===== config.mk =====
export PLATFORM = asap7
export DESIGN_NAME = shared_add_arb
export DESIGN_NICKNAME = d
export VERILOG_FILES = /design/src/rtl/shared_add_arb.sv
export SDC_FILE = /design/constraint.sdc
export NUM_CORES = 1
export LEC_CHECK = 0
export BUFFER_PORTS_ARGS = -buffer_cell BUFx4_ASAP7_75t_R
export CAP_MARGIN = 20
export CORE_MARGIN = 0.75
export CORE_UTILIZATION = 40
export CORNER = TC
export DETAILED_ROUTE_END_ITERATION = 8
export GPL_ROUTABILITY_DRIVEN = 0
export PLACE_DENSITY = 0.62
export SLEW_MARGIN = 30
export SYNTH_ARGS = -nofsm -noshare
export SYNTH_HDL_FRONTEND = slang
export SYNTH_SLANG_ARGS = --single-unit

===== constraint.sdc =====
# times in ps, capacitances in fF
create_clock -name clk -period 500 [get_ports clk]
set_input_delay 50 -clock clk [delete_from_list [all_inputs] [get_ports clk]]
set_output_delay 50 -clock clk [all_outputs]
set_load 2 [all_outputs]

===== src/rtl/shared_add_arb.sv =====
// N-channel round-robin arbiter in front of one W+2-bit adder; op=1 reuses the
// adder on a second pass to form a+b+b. Results leave tagged with their channel.
module shared_add_arb #(
  parameter  int W  = 8,
  parameter  int N  = 4,
  localparam int CW = $clog2(N)
) (
  input  logic             clk,
  input  logic             rst_n,
  input  logic [N-1:0]     in_valid,
  output logic [N-1:0]     in_ready,
  input  logic [N-1:0]     in_op,
  input  logic [N*W-1:0]   in_a,
  input  logic [N*W-1:0]   in_b,
  output logic             out_valid,
  input  logic             out_ready,
  output logic [W+1:0]     out_data,
  output logic [CW-1:0]    out_ch,
  output logic [15:0]      done_cnt
);

  typedef enum logic [1:0] {IDLE, EXEC1, EXEC2, HOLD} state_t;

  state_t            state_q, state_d;
  logic [CW-1:0]     ptr_q, ptr_d;
  logic [W+1:0]      acc_q, acc_d;
  logic [W-1:0]      a_q, a_d, b_q, b_d;
  logic              op_q, op_d;
  logic [CW-1:0]     ch_q, ch_d;
  logic [15:0]       done_q, done_d;

  logic [N-1:0][W-1:0] a_vec, b_vec;
  logic              gnt_hit;
  logic [CW-1:0]     gnt_idx, cand;
  logic [N-1:0]      rdy;
  logic [W+1:0]      add_x, add_y, sum;

  assign a_vec = in_a;
  assign b_vec = in_b;

  // Scan from the farthest candidate back toward ptr so the nearest valid wins.
  always_comb begin
    gnt_hit = 1'b0;
    gnt_idx = '0;
    cand    = '0;
    for (int k = N-1; k >= 0; k--) begin
      cand = CW'((int'(ptr_q) + k) % N);
      if (in_valid[cand]) begin
        gnt_hit = 1'b1;
        gnt_idx = cand;
      end
    end
  end

  // The only adder; EXEC2 feeds the first-pass sum back in place of a.
  assign add_x = (state_q == EXEC2) ? acc_q : {2'b00, a_q};
  assign add_y = {2'b00, b_q};
  assign sum   = add_x + add_y;

  always_comb begin
    state_d = state_q;
    ptr_d   = ptr_q;
    acc_d   = acc_q;
    a_d     = a_q;
    b_d     = b_q;
    op_d    = op_q;
    ch_d    = ch_q;
    done_d  = done_q;
    rdy     = '0;
    case (state_q)
      IDLE: begin
        if (gnt_hit) begin
          rdy[gnt_idx] = 1'b1;
          a_d     = a_vec[gnt_idx];
          b_d     = b_vec[gnt_idx];
          op_d    = in_op[gnt_idx];
          ch_d    = gnt_idx;
          ptr_d   = CW'((int'(gnt_idx) + 1) % N);
          state_d = EXEC1;
        end
      end
      EXEC1: begin
        acc_d   = sum;
        state_d = op_q ? EXEC2 : HOLD;
      end
      EXEC2: begin
        acc_d   = sum;
        state_d = HOLD;
      end
      HOLD: begin
        if (out_ready) begin
          done_d  = (done_q == 16'hFFFF) ? done_q : done_q + 16'd1;
          state_d = IDLE;
        end
      end
      default: state_d = IDLE;
    endcase
  end

  // No request may be accepted while reset is held.
  assign in_ready  = rst_n ? rdy : '0;
  assign out_valid = (state_q == HOLD);
  assign out_data  = acc_q;
  assign out_ch    = ch_q;
  assign done_cnt  = done_q;

  always_ff @(posedge clk) begin
    if (!rst_n) begin
      state_q <= IDLE;
      ptr_q   <= '0;
      acc_q   <= '0;
      a_q     <= '0;
      b_q     <= '0;
      op_q    <= 1'b0;
      ch_q    <= '0;
      done_q  <= '0;
    end else begin
      state_q <= state_d;
      ptr_q   <= ptr_d;
      acc_q   <= acc_d;
      a_q     <= a_d;
      b_q     <= b_d;
      op_q    <= op_d;
      ch_q    <= ch_d;
      done_q  <= done_d;
    end
  end

endmodule


==> impl_metrics.py, run 1 <==
metrics = {
    "route": {
        "drtPass1Iterations": 4,
        "wl_m3_um": 456,
        "wl_per_cell_um": 1.84,
        "wl_m4_um": 109,
        "via_per_inst": 6.69,
        "m2Wirelength_um": 477,
        "vias": 3913,
        "wl_um": 1080,
        "postRouteAntennaNets": 0,
        "drc_errors": 0,
        "drt_iter0_markers": 94,
    },
    "cts": {
        "cts_tree": "done",
        "htreeDepth": 2,
        "cts_resized": 0,
        "clockBufferDepth": 2,
        "cts_buffers": 5,
        "cts_sinks": 49,
        "cts_root_buffer": "BUFx4",
        "clk_pin_slew_worst_paths_ps": 27,
        "clk_latency_ps": 59,
        "cts_hold_buf": 0,
        "cts_setup_buffers": 0,
    },
    "worst_setup_path": {
        "start_kind": "flop",
        "cp-end-kind": "output port",
        "crit_family": "simple AND/OR/NAND/NOR gates",
        "crit_type": "flop to output port",
        "path_max_fanout": 18,
        "cp_num_buf_inv": 2,
        "slowest_stage": "NOR2x1",
        "worstPathRequired_ps": 450,
        "critPathMaxStageDelay_ps": 71,
        "arrival_ps": 378,
        "critical_path.cell_chain": "INVx1 > AOI21x1 > OAI21x1 > AOI22x1 > NOR2x1 > AND3x1 > BUFx4",
    },
    "floorplan": {
        "die_h_um": 12.6,
        "row_count": 40,
        "dieArea_sq_um": 159,
        "initial_core_util": 0.413,
        "core-area_sq_um": 120,
        "die_w_um": 12.6,
        "io_pins": 108,
    },
    "sta": {
        "worst_pin_slew_ps": 119,
        "slew_violations": 0,
        "fmax_mhz": 2330,
        "skew_ps": 3.82,
        "setup_tns_ps": 0,
        "setup_viol": 0,
        "hold_ws_ps": 37.2,
        "fin_crit_ps": 428,
        "timing.final.crit_share": 0.857,
        "grt_setup_unrepaired": "false",
        "finalHoldViolations": 0,
        "slew_headroom": 0.627,
    },
    "synthesis": {
        "netlist_area_sq_um": 49.3,
        "synth_top_area_cell": "DFFHQNx1",
        "synth_top_cell_area_share": 0.290,
        "mappedNetlistNets": 482,
        "synth-warning-count": 1,
        "netlist_instances": 406,
        "avgSynthCellArea_sq_um": 0.122,
        "synth-seq-cells": 49,
        "yosysSeqAreaShare": 0.290,
        "ys_top_cells_by_area": "DFFHQNx1, AND2x2, AO21x1",
        "synth.distinct_cells": 40,
    },
    "grt": {
        "grt_pass1_vias": 3791,
        "track_usage": 0.0832,
        "grt_pass1_wl_um": 1770,
        "overflow": 0,
        "grt_max_degree": 48,
    },
    "power": {
        "p_per_area_nw_per_um2": 5710,
        "leakagePower_uw": 0.0585,
        "irDropWorstVdd_mv": 3.09,
    },
    "layout": {
        "final_common_cell": "BUFx4",
        "num_antenna_cells": 0,
        "final_nets": 580,
        "final_cell_mix": "BUFx4, DFFHQNx1, INVx1, AND2x2, AO21x1",
        "drive_gt1_frac": 0.497,
        "area_growth_syn_to_layout_pct": 26.2,
    },
    "worst_hold_path": {
        "min_path_type": "input port to flop",
    },
    "place": {
        "hpwl_um": 870,
        "numPortBuffers": 107,
    },
    "outcome": {
        "status": "completed",
    },
    "flow_run": {
        "max_cap_violations": 0,
    },
}
-- per-stage QoR --
stage	std cells	cell area [sq um]	worst slack (ps)	total power [uW]	util
2_1_floorplan	406	49.3	120	266	-
3_3_place_gp	577	61.5	84.0	298	0.514
3_5_place_dp	577	61.5	79.7	299	0.514
4_1_cts	585	62.2	71.2	358	0.521
5_1_grt	585	62.2	48.7	369	0.521
6_report	585	62.2	71.5	356	0.521
-- path summary, 6_finish.rpt --
kind	startpoint	end	slack [ps]	cells after the start
setup / recovery	ptr_q[1]	in_ready[0]	72	7
hold / removal	out_ready	state_q[1]	37	3
setup reg to reg	state_q[1]	out_data[8]	84	10
hold reg to reg	done_cnt[14]	done_cnt[14]	65	1
-- cells in the mapped netlist (all sizes together) --
cell	count
AND2	39
AND3	25
AND4	5
AO21	36
AO211	1
AO22	1
AO221	4
AO222	16
AO31	1
AOI21	9
AOI211	2
AOI22	1
AOI221	2
BUF	22
DFFHQN	49
FA	1
INV	40
MAJ	1
NAND2	33
NAND3	2
NOR2	8
NOR3	2
OA21	22
OA211	21
OA22	1
OA31	1
OAI21	7
OAI22	2
OR2	13
OR3	15
OR4	12
OR5	1
XNOR2	10
XOR2	1
-- logic make-up after synthesis --
| kind of cell | count (synthesis) | share of synthesized area |
|---|---|---|
| buffers and inverters | 62 | 0.0694 |
| AND/OR/NAND/NOR | 155 | 0.289 |
| XOR/XNOR | 11 | 0.0358 |
| adder cells (fa/ha/maj) | 2 | 0.00680 |
| AO/OA/AOI/OAI | 127 | 0.309 |
| flip-flops | 49 | 0.290 |
-- metal layers --
metal	GRT usage	part of all wire	up-vias
M6	0	0	0
M7	0	0	-
M3	0.143	0.42	204
M2	0.204	0.44	2026
M1	-	-	1649
M4	0.0385	0.10	34
M5	0.0250	0.031	0
-- worst reg2reg max path, delay by kind of cell, from the launching register on --
kind                     cells  stage delay, ps
adder cells (fa/ha/maj)      1              42
AND/OR/NAND/NOR              5             153
flip-flops                   1              79
AO/OA/AOI/OAI                3              97
buffers and inverters        1              35
-- power by group --
group | switching (uW) | leakage [uW] | total [uW] | internal (uW)
Combinational | 65.1 | 0.0467 | 149 | 83.5
Clock | 38.0 | 0.000878 | 62.7 | 24.7
Sequential | 12.0 | 0.0110 | 144 | 132
Total | 115 | 0.0585 | 356 | 240
-- final cells by class --
cell class / count / area [sq um]
flip-flops and latches: 49 / 14.3
multi-input cells: 295 / 31.6
clock buffers: 7 / 0.700
clock inverters: 1 / 0.0729
fillers: 663 / 57.3
repair buffers: 113 / 11.4
well taps: 80 / 2.33
inverters: 40 / 1.78
-- state kept, by name, indices dropped and copies added, names as in the netlist --
name      flops
done_cnt     16
a_q           8
out_data     10
ptr_q         2
op_q          1
out_ch        2
state_q       2
b_q           8
(Power assumes the default switching activity.)
==> inputs of run 2 (changes only) <==
BUFFER_PORTS_ARGS = -buffer_cell BUFx2_ASAP7_75t_R   (was -buffer_cell BUFx4_ASAP7_75t_R)
==> run 2 against run 1 <==
  * Non-clock buffer count is 1 higher
  * Sequential cell count stayed put
  * Final cell count is 0.17% higher
  * Die area stayed put
  * Largest cell class unchanged
==> impl_metrics.py, run 2 (synthesized netlist as in run 1, its figures left out) <==
metrics = {
    "layout": {
        "drive_gt1_frac": 0.498,
        "num_antenna_cells": 0,
        "final_common_cell": "BUFx2",
        "fillCellCount": 664,
        "layoutNonFillerInstCount": 586,
        "area_growth_syn_to_layout_pct": 20.0,
        "final_cell_mix": "BUFx2, DFFHQNx1, INVx1, AND2x2, AO21x1",
        "largest_reg_flops": 16,
        "final_nets": 581,
    },
    "route": {
        "via_per_inst": 6.89,
        "drtPass1Iterations": 4,
        "drc_errors": 0,
        "drt_iter0_markers": 69,
        "wl_per_cell_um": 1.83,
        "vias": 4038,
        "postRouteAntennaNets": 0,
        "wl_um": 1080,
    },
    "sta": {
        "grt_setup_unrepaired": "false",
        "slew_headroom": 0.509,
        "fin_crit_ps": 427,
        "timing.final.crit_share": 0.854,
        "skew_ps": 3.51,
        "fmax_mhz": 2340,
        "setup_viol": 0,
        "worst_pin_slew_ps": 157,
        "slew_violations": 0,
        "setup_tns_ps": 0,
        "finalHoldViolations": 0,
    },
    "power": {
        "irDropWorstVdd_mv": 2.55,
        "leakagePower_uw": 0.0519,
        "power.total_uw": 348,
        "p_per_area_nw_per_um2": 5870,
    },
    "worst_setup_path": {
        "worstReg2RegStart": "state_q[1]",
        "crit_end": "in_ready[0]",
        "critPathMaxStageDelay_ps": 71,
        "cp_num_buf_inv": 2,
        "cp-startpoint": "ptr_q[1]",
        "arrival_ps": 377,
        "start_kind": "flop",
        "worstPathRequired_ps": 450,
        "slowest_stage": "NOR2x1",
        "critical_path.cell_chain": "INVx1 > AOI21x1 > OAI21x1 > AOI22x1 > NOR2x1 > AND3x1 > BUFx2",
        "reg2regPathDepth": 10,
        "crit_cells": 7,
        "path_max_fanout": 18,
        "cp-end-kind": "output port",
        "r2r-end": "out_data[8]",
        "crit_type": "flop to output port",
        "r2r_setup_slack_ps": 76,
        "crit_family": "simple AND/OR/NAND/NOR gates",
    },
    "cts": {
        "clockBufferDepth": 2,
        "cts_sinks": 49,
        "cts_buffers": 5,
        "cts_setup_buffers": 0,
        "cts_tree": "done",
        "htreeDepth": 2,
        "cts_hold_buf": 0,
        "cts_root_buffer": "BUFx4",
        "cts_resized": 0,
        "clk_latency_ps": 58,
        "clk_pin_slew_worst_paths_ps": 28,
    },
    "grt": {
        "track_usage": 0.0808,
        "grt_max_degree": 48,
        "overflow": 0,
        "grt_pass1_wl_um": 1730,
        "grt_pass1_vias": 3748,
    },
    "flow_run": {
        "max_cap_violations": 0,
    },
    "floorplan": {
        "io_pins": 108,
        "core-area_sq_um": 120,
        "initial_core_util": 0.413,
        "row_count": 40,
        "die_w_um": 12.6,
        "die_h_um": 12.6,
        "dieArea_sq_um": 159,
    },
    "place": {
        "dp.cells": 578,
        "numPortBuffers": 107,
        "hpwl_um": 857,
    },
    "outcome": {
        "status": "completed",
    },
    "worst_hold_path": {
        "min_path_type": "input port to flop",
    },
}
==> run 2: per-stage QoR <==
stage	setup WS, ps	hold WS [ps]	utilization	cell area [sq um]
2_1_floorplan	120	62.2	-	49.3
3_3_place_gp	80.4	65.2	0.489	58.4
3_5_place_dp	76.0	64.9	0.489	58.4
4_1_cts	74.0	31.2	0.495	59.2
5_1_grt	55.4	30.4	0.495	59.2
6_report	73.0	32.8	0.495	59.2
==> run 2: final cells by class <==
| type | count | area, sq um | area share |
|---|---|---|---|
| clock buffer | 7 | 0.700 | 0.0118 |
| clock inverter | 1 | 0.0729 | 0.00123 |
| timing repair buffer | 114 | 8.41 | 0.142 |
| sequential | 49 | 14.3 | 0.241 |
| tap | 80 | 2.33 | 0.0394 |
| inverter | 40 | 1.78 | 0.0300 |
| multi-input combinational | 295 | 31.6 | 0.534 |
==> run 2: worst min path at each step <==
stage,slack [ps],cells past startpoint,from,end
floorplan,62,1,done_cnt[14],done_cnt[14]
global route,30,3,out_ready,state_q[1]
finish,33,3,out_ready,state_q[1]
global placement,65,1,done_cnt[14],done_cnt[14]
detailed placement,65,1,done_cnt[14],done_cnt[14]
CTS,31,3,out_ready,state_q[1]
==> run 2: report_power, final <==
group / leakage (uW) / switching [uW] / internal, uW
logic: 0.0401 / 65.4 / 75.0
registers: 0.0110 / 12.3 / 132
clock network: 0.000878 / 37.9 / 24.7
total: 0.0519 / 116 / 232
==> run 2: routing by layer <==
| metal | wire, um | vias up | global-route usage |
|---|---|---|---|
| M2 | 468 | 2097 | 0.191 |
| M4 | 117 | 40 | 0.0397 |
| M7 | 0 | - | 0 |
| M3 | 452 | 250 | 0.142 |
| M1 | - | 1651 | - |
| M6 | 0 | 0 | 0 |
| M5 | 36 | 0 | 0.0263 |
==> run 2: worst reg2reg max path: stages (launching register included) <==
cell and delay (ps):
DFFHQNx1 82, INVx3 36, AO21x1 34, AND2x2 26
FAx1 43, NOR2x1 23, OA31x2 29, OR5x1 54
AO211x2 36, NAND3x1 19, AND4x1 31
==> inputs of run 3 (changes only) <==
RECOVER_POWER = 50   (was default)
==> run 3 against run 2 <==
  * Clock skew decreased by 0.051 ps
  * Critical endpoint is now out_data[8]
  * Non-clock buffer count did not move
  * Sequential share of layout area barely moved
  * Setup slack got worse by 26 ps
  * Largest cell class unchanged
  * Register-to-register slack worse by 29 ps
  * Fmax down 5.8%
  * Clock power barely moved
==> impl_metrics.py, run 3 (synthesized netlist as in run 1, its figures left out) <==
metrics = {
    "route": {
        "postRouteAntennaNets": 0,
        "wl_um": 1080,
        "drc_errors": 0,
        "drtPass1Iterations": 4,
        "drt_iter0_markers": 71,
        "via_per_inst": 6.83,
        "wl_per_cell_um": 1.83,
        "vias": 4002,
    },
    "sta": {
        "worst_pin_slew_ps": 155,
        "fin_crit_ps": 453,
        "setup_tns_ps": 0,
        "setup_slack_ps": 46.9,
        "grt_setup_unrepaired": "false",
        "timing.final.crit_share": 0.906,
        "setup_viol": 0,
        "slew_headroom": 0.517,
        "slew_violations": 0,
        "fmax_mhz": 2210,
        "skew_ps": 3.46,
        "finalHoldViolations": 0,
    },
    "outcome": {
        "status": "completed",
    },
    "cts": {
        "clk_pin_slew_worst_paths_ps": 28,
        "cts_buffers": 5,
        "cts_root_buffer": "BUFx4",
        "cts_setup_buffers": 0,
        "clk_latency_ps": 58,
        "cts_tree": "done",
        "cts_hold_buf": 0,
        "htreeDepth": 2,
        "clockBufferDepth": 2,
        "cts_sinks": 49,
        "cts_resized": 0,
    },
    "layout": {
        "final_cell_mix": "BUFx2, DFFHQNx1, INVx1",
        "largest_reg_flops": 16,
        "num_antenna_cells": 0,
        "final_common_cell": "BUFx2",
        "area_growth_syn_to_layout_pct": 19.9,
        "final_nets": 581,
        "drive_gt1_frac": 0.496,
        "design_area_sq_um": 59.2,
    },
    "power": {
        "irDropWorstVdd_mv": 2.55,
        "seqPwrFrac": 0.416,
        "power_switching_uw": 116,
        "p_comb_frac": 0.404,
        "power.total_uw": 347,
        "p_per_area_nw_per_um2": 5870,
        "p_sw_frac": 0.333,
        "leakagePower_uw": 0.0518,
        "p_int_uw": 232,
        "clkPwrFrac": 0.180,
    },
    "grt": {
        "grt_pass1_wl_um": 1730,
        "overflow": 0,
        "track_usage": 0.0808,
        "grt_max_degree": 48,
        "grt_pass1_vias": 3748,
    },
    "worst_setup_path": {
        "critPathMaxStageDelay_ps": 77,
        "start_kind": "flop",
        "path_max_fanout": 17,
        "worstPathRequired_ps": 547,
        "slowest_stage": "DFFHQNx1",
        "critical_path.cell_chain": "INVx1 > AO21x1 > AND2x2 > FAx1 > NOR2x1 > OA31x2 > OR5x1 > AO211x2 > NAND3x1 > AND4x1",
        "crit_type": "flop to flop",
        "cp-end-kind": "flop",
        "arrival_ps": 500,
    },
    "place": {
        "pre_cts_slack_ps": 76.0,
        "numPortBuffers": 107,
        "placed_cell_area_sq_um": 58.4,
        "hpwl_um": 857,
    },
    "floorplan": {
        "die_h_um": 12.6,
        "row_count": 40,
        "initial_core_util": 0.413,
        "dieArea_sq_um": 159,
        "die_w_um": 12.6,
        "core-area_sq_um": 120,
        "io_pins": 108,
    },
    "flow_run": {
        "max_cap_violations": 0,
    },
    "worst_hold_path": {
        "min_path_type": "input port to flop",
    },
}
run 3: changes by cell type in the layout (fill, tap and decap cells not counted):
cell   previous run  this run
BUFx3             7         5
INVx1            39        40
BUFx2           108       110
INVx3             2         1
run 3: power groups by stage:
stage | registers, uW | clock network, uW | logic, uW
floorplan | 147 | 0 | 119
global route | 145 | 67.3 | 148
global placement | 149 | 0 | 140
CTS | 144 | 63.8 | 141
finish | 144 | 62.6 | 140
detailed placement | 149 | 0 | 141
run 3: layout make-up:
class / instances / area (sq um)
tap: 80 / 2.33
clock buffer: 7 / 0.700
fill: 661 / 60.4
sequential: 49 / 14.3
timing repair buffer: 114 / 8.38
multi-input combinational: 295 / 31.6
clock inverter: 1 / 0.0729
inverter: 40 / 1.75
run 3: per-layer routing:
layer / vias up / wire length [um] / track usage
M2: 2081 / 467 / 0.191
M4: 40 / 114 / 0.0397
M7: - / 0 / 0
M5: 0 / 36 / 0.0263
M6: 0 / 0 / 0
M3: 230 / 456 / 0.142
M1: 1651 / - / -
run 3: worst max-delay path, delay by kind of cell, from the launching register on:
family	cells	cell delay, ps
flops	1	77
compound gates	3	105
simple gates	5	153
buf+inv	1	62
fa+ha+maj	1	42
run 3: stage by stage:
stage	cells	hold WS [ps]	utilization
floorplan	406	62.2	-
global placement	578	65.2	0.489
detailed placement	578	64.9	0.489
CTS	586	31.2	0.495
global route	586	30.4	0.495
finish	586	33.1	0.495
run 3: worst paths after layout:
check                                   from            to  slack, ps  cells after the start
worst min register to register  done_cnt[14]  done_cnt[14]         64                      1
worst max-delay path              state_q[1]   out_data[8]         47                     10
worst min-delay path               out_ready    state_q[1]         33                      3
worst max register to register    state_q[1]   out_data[8]         47                     10
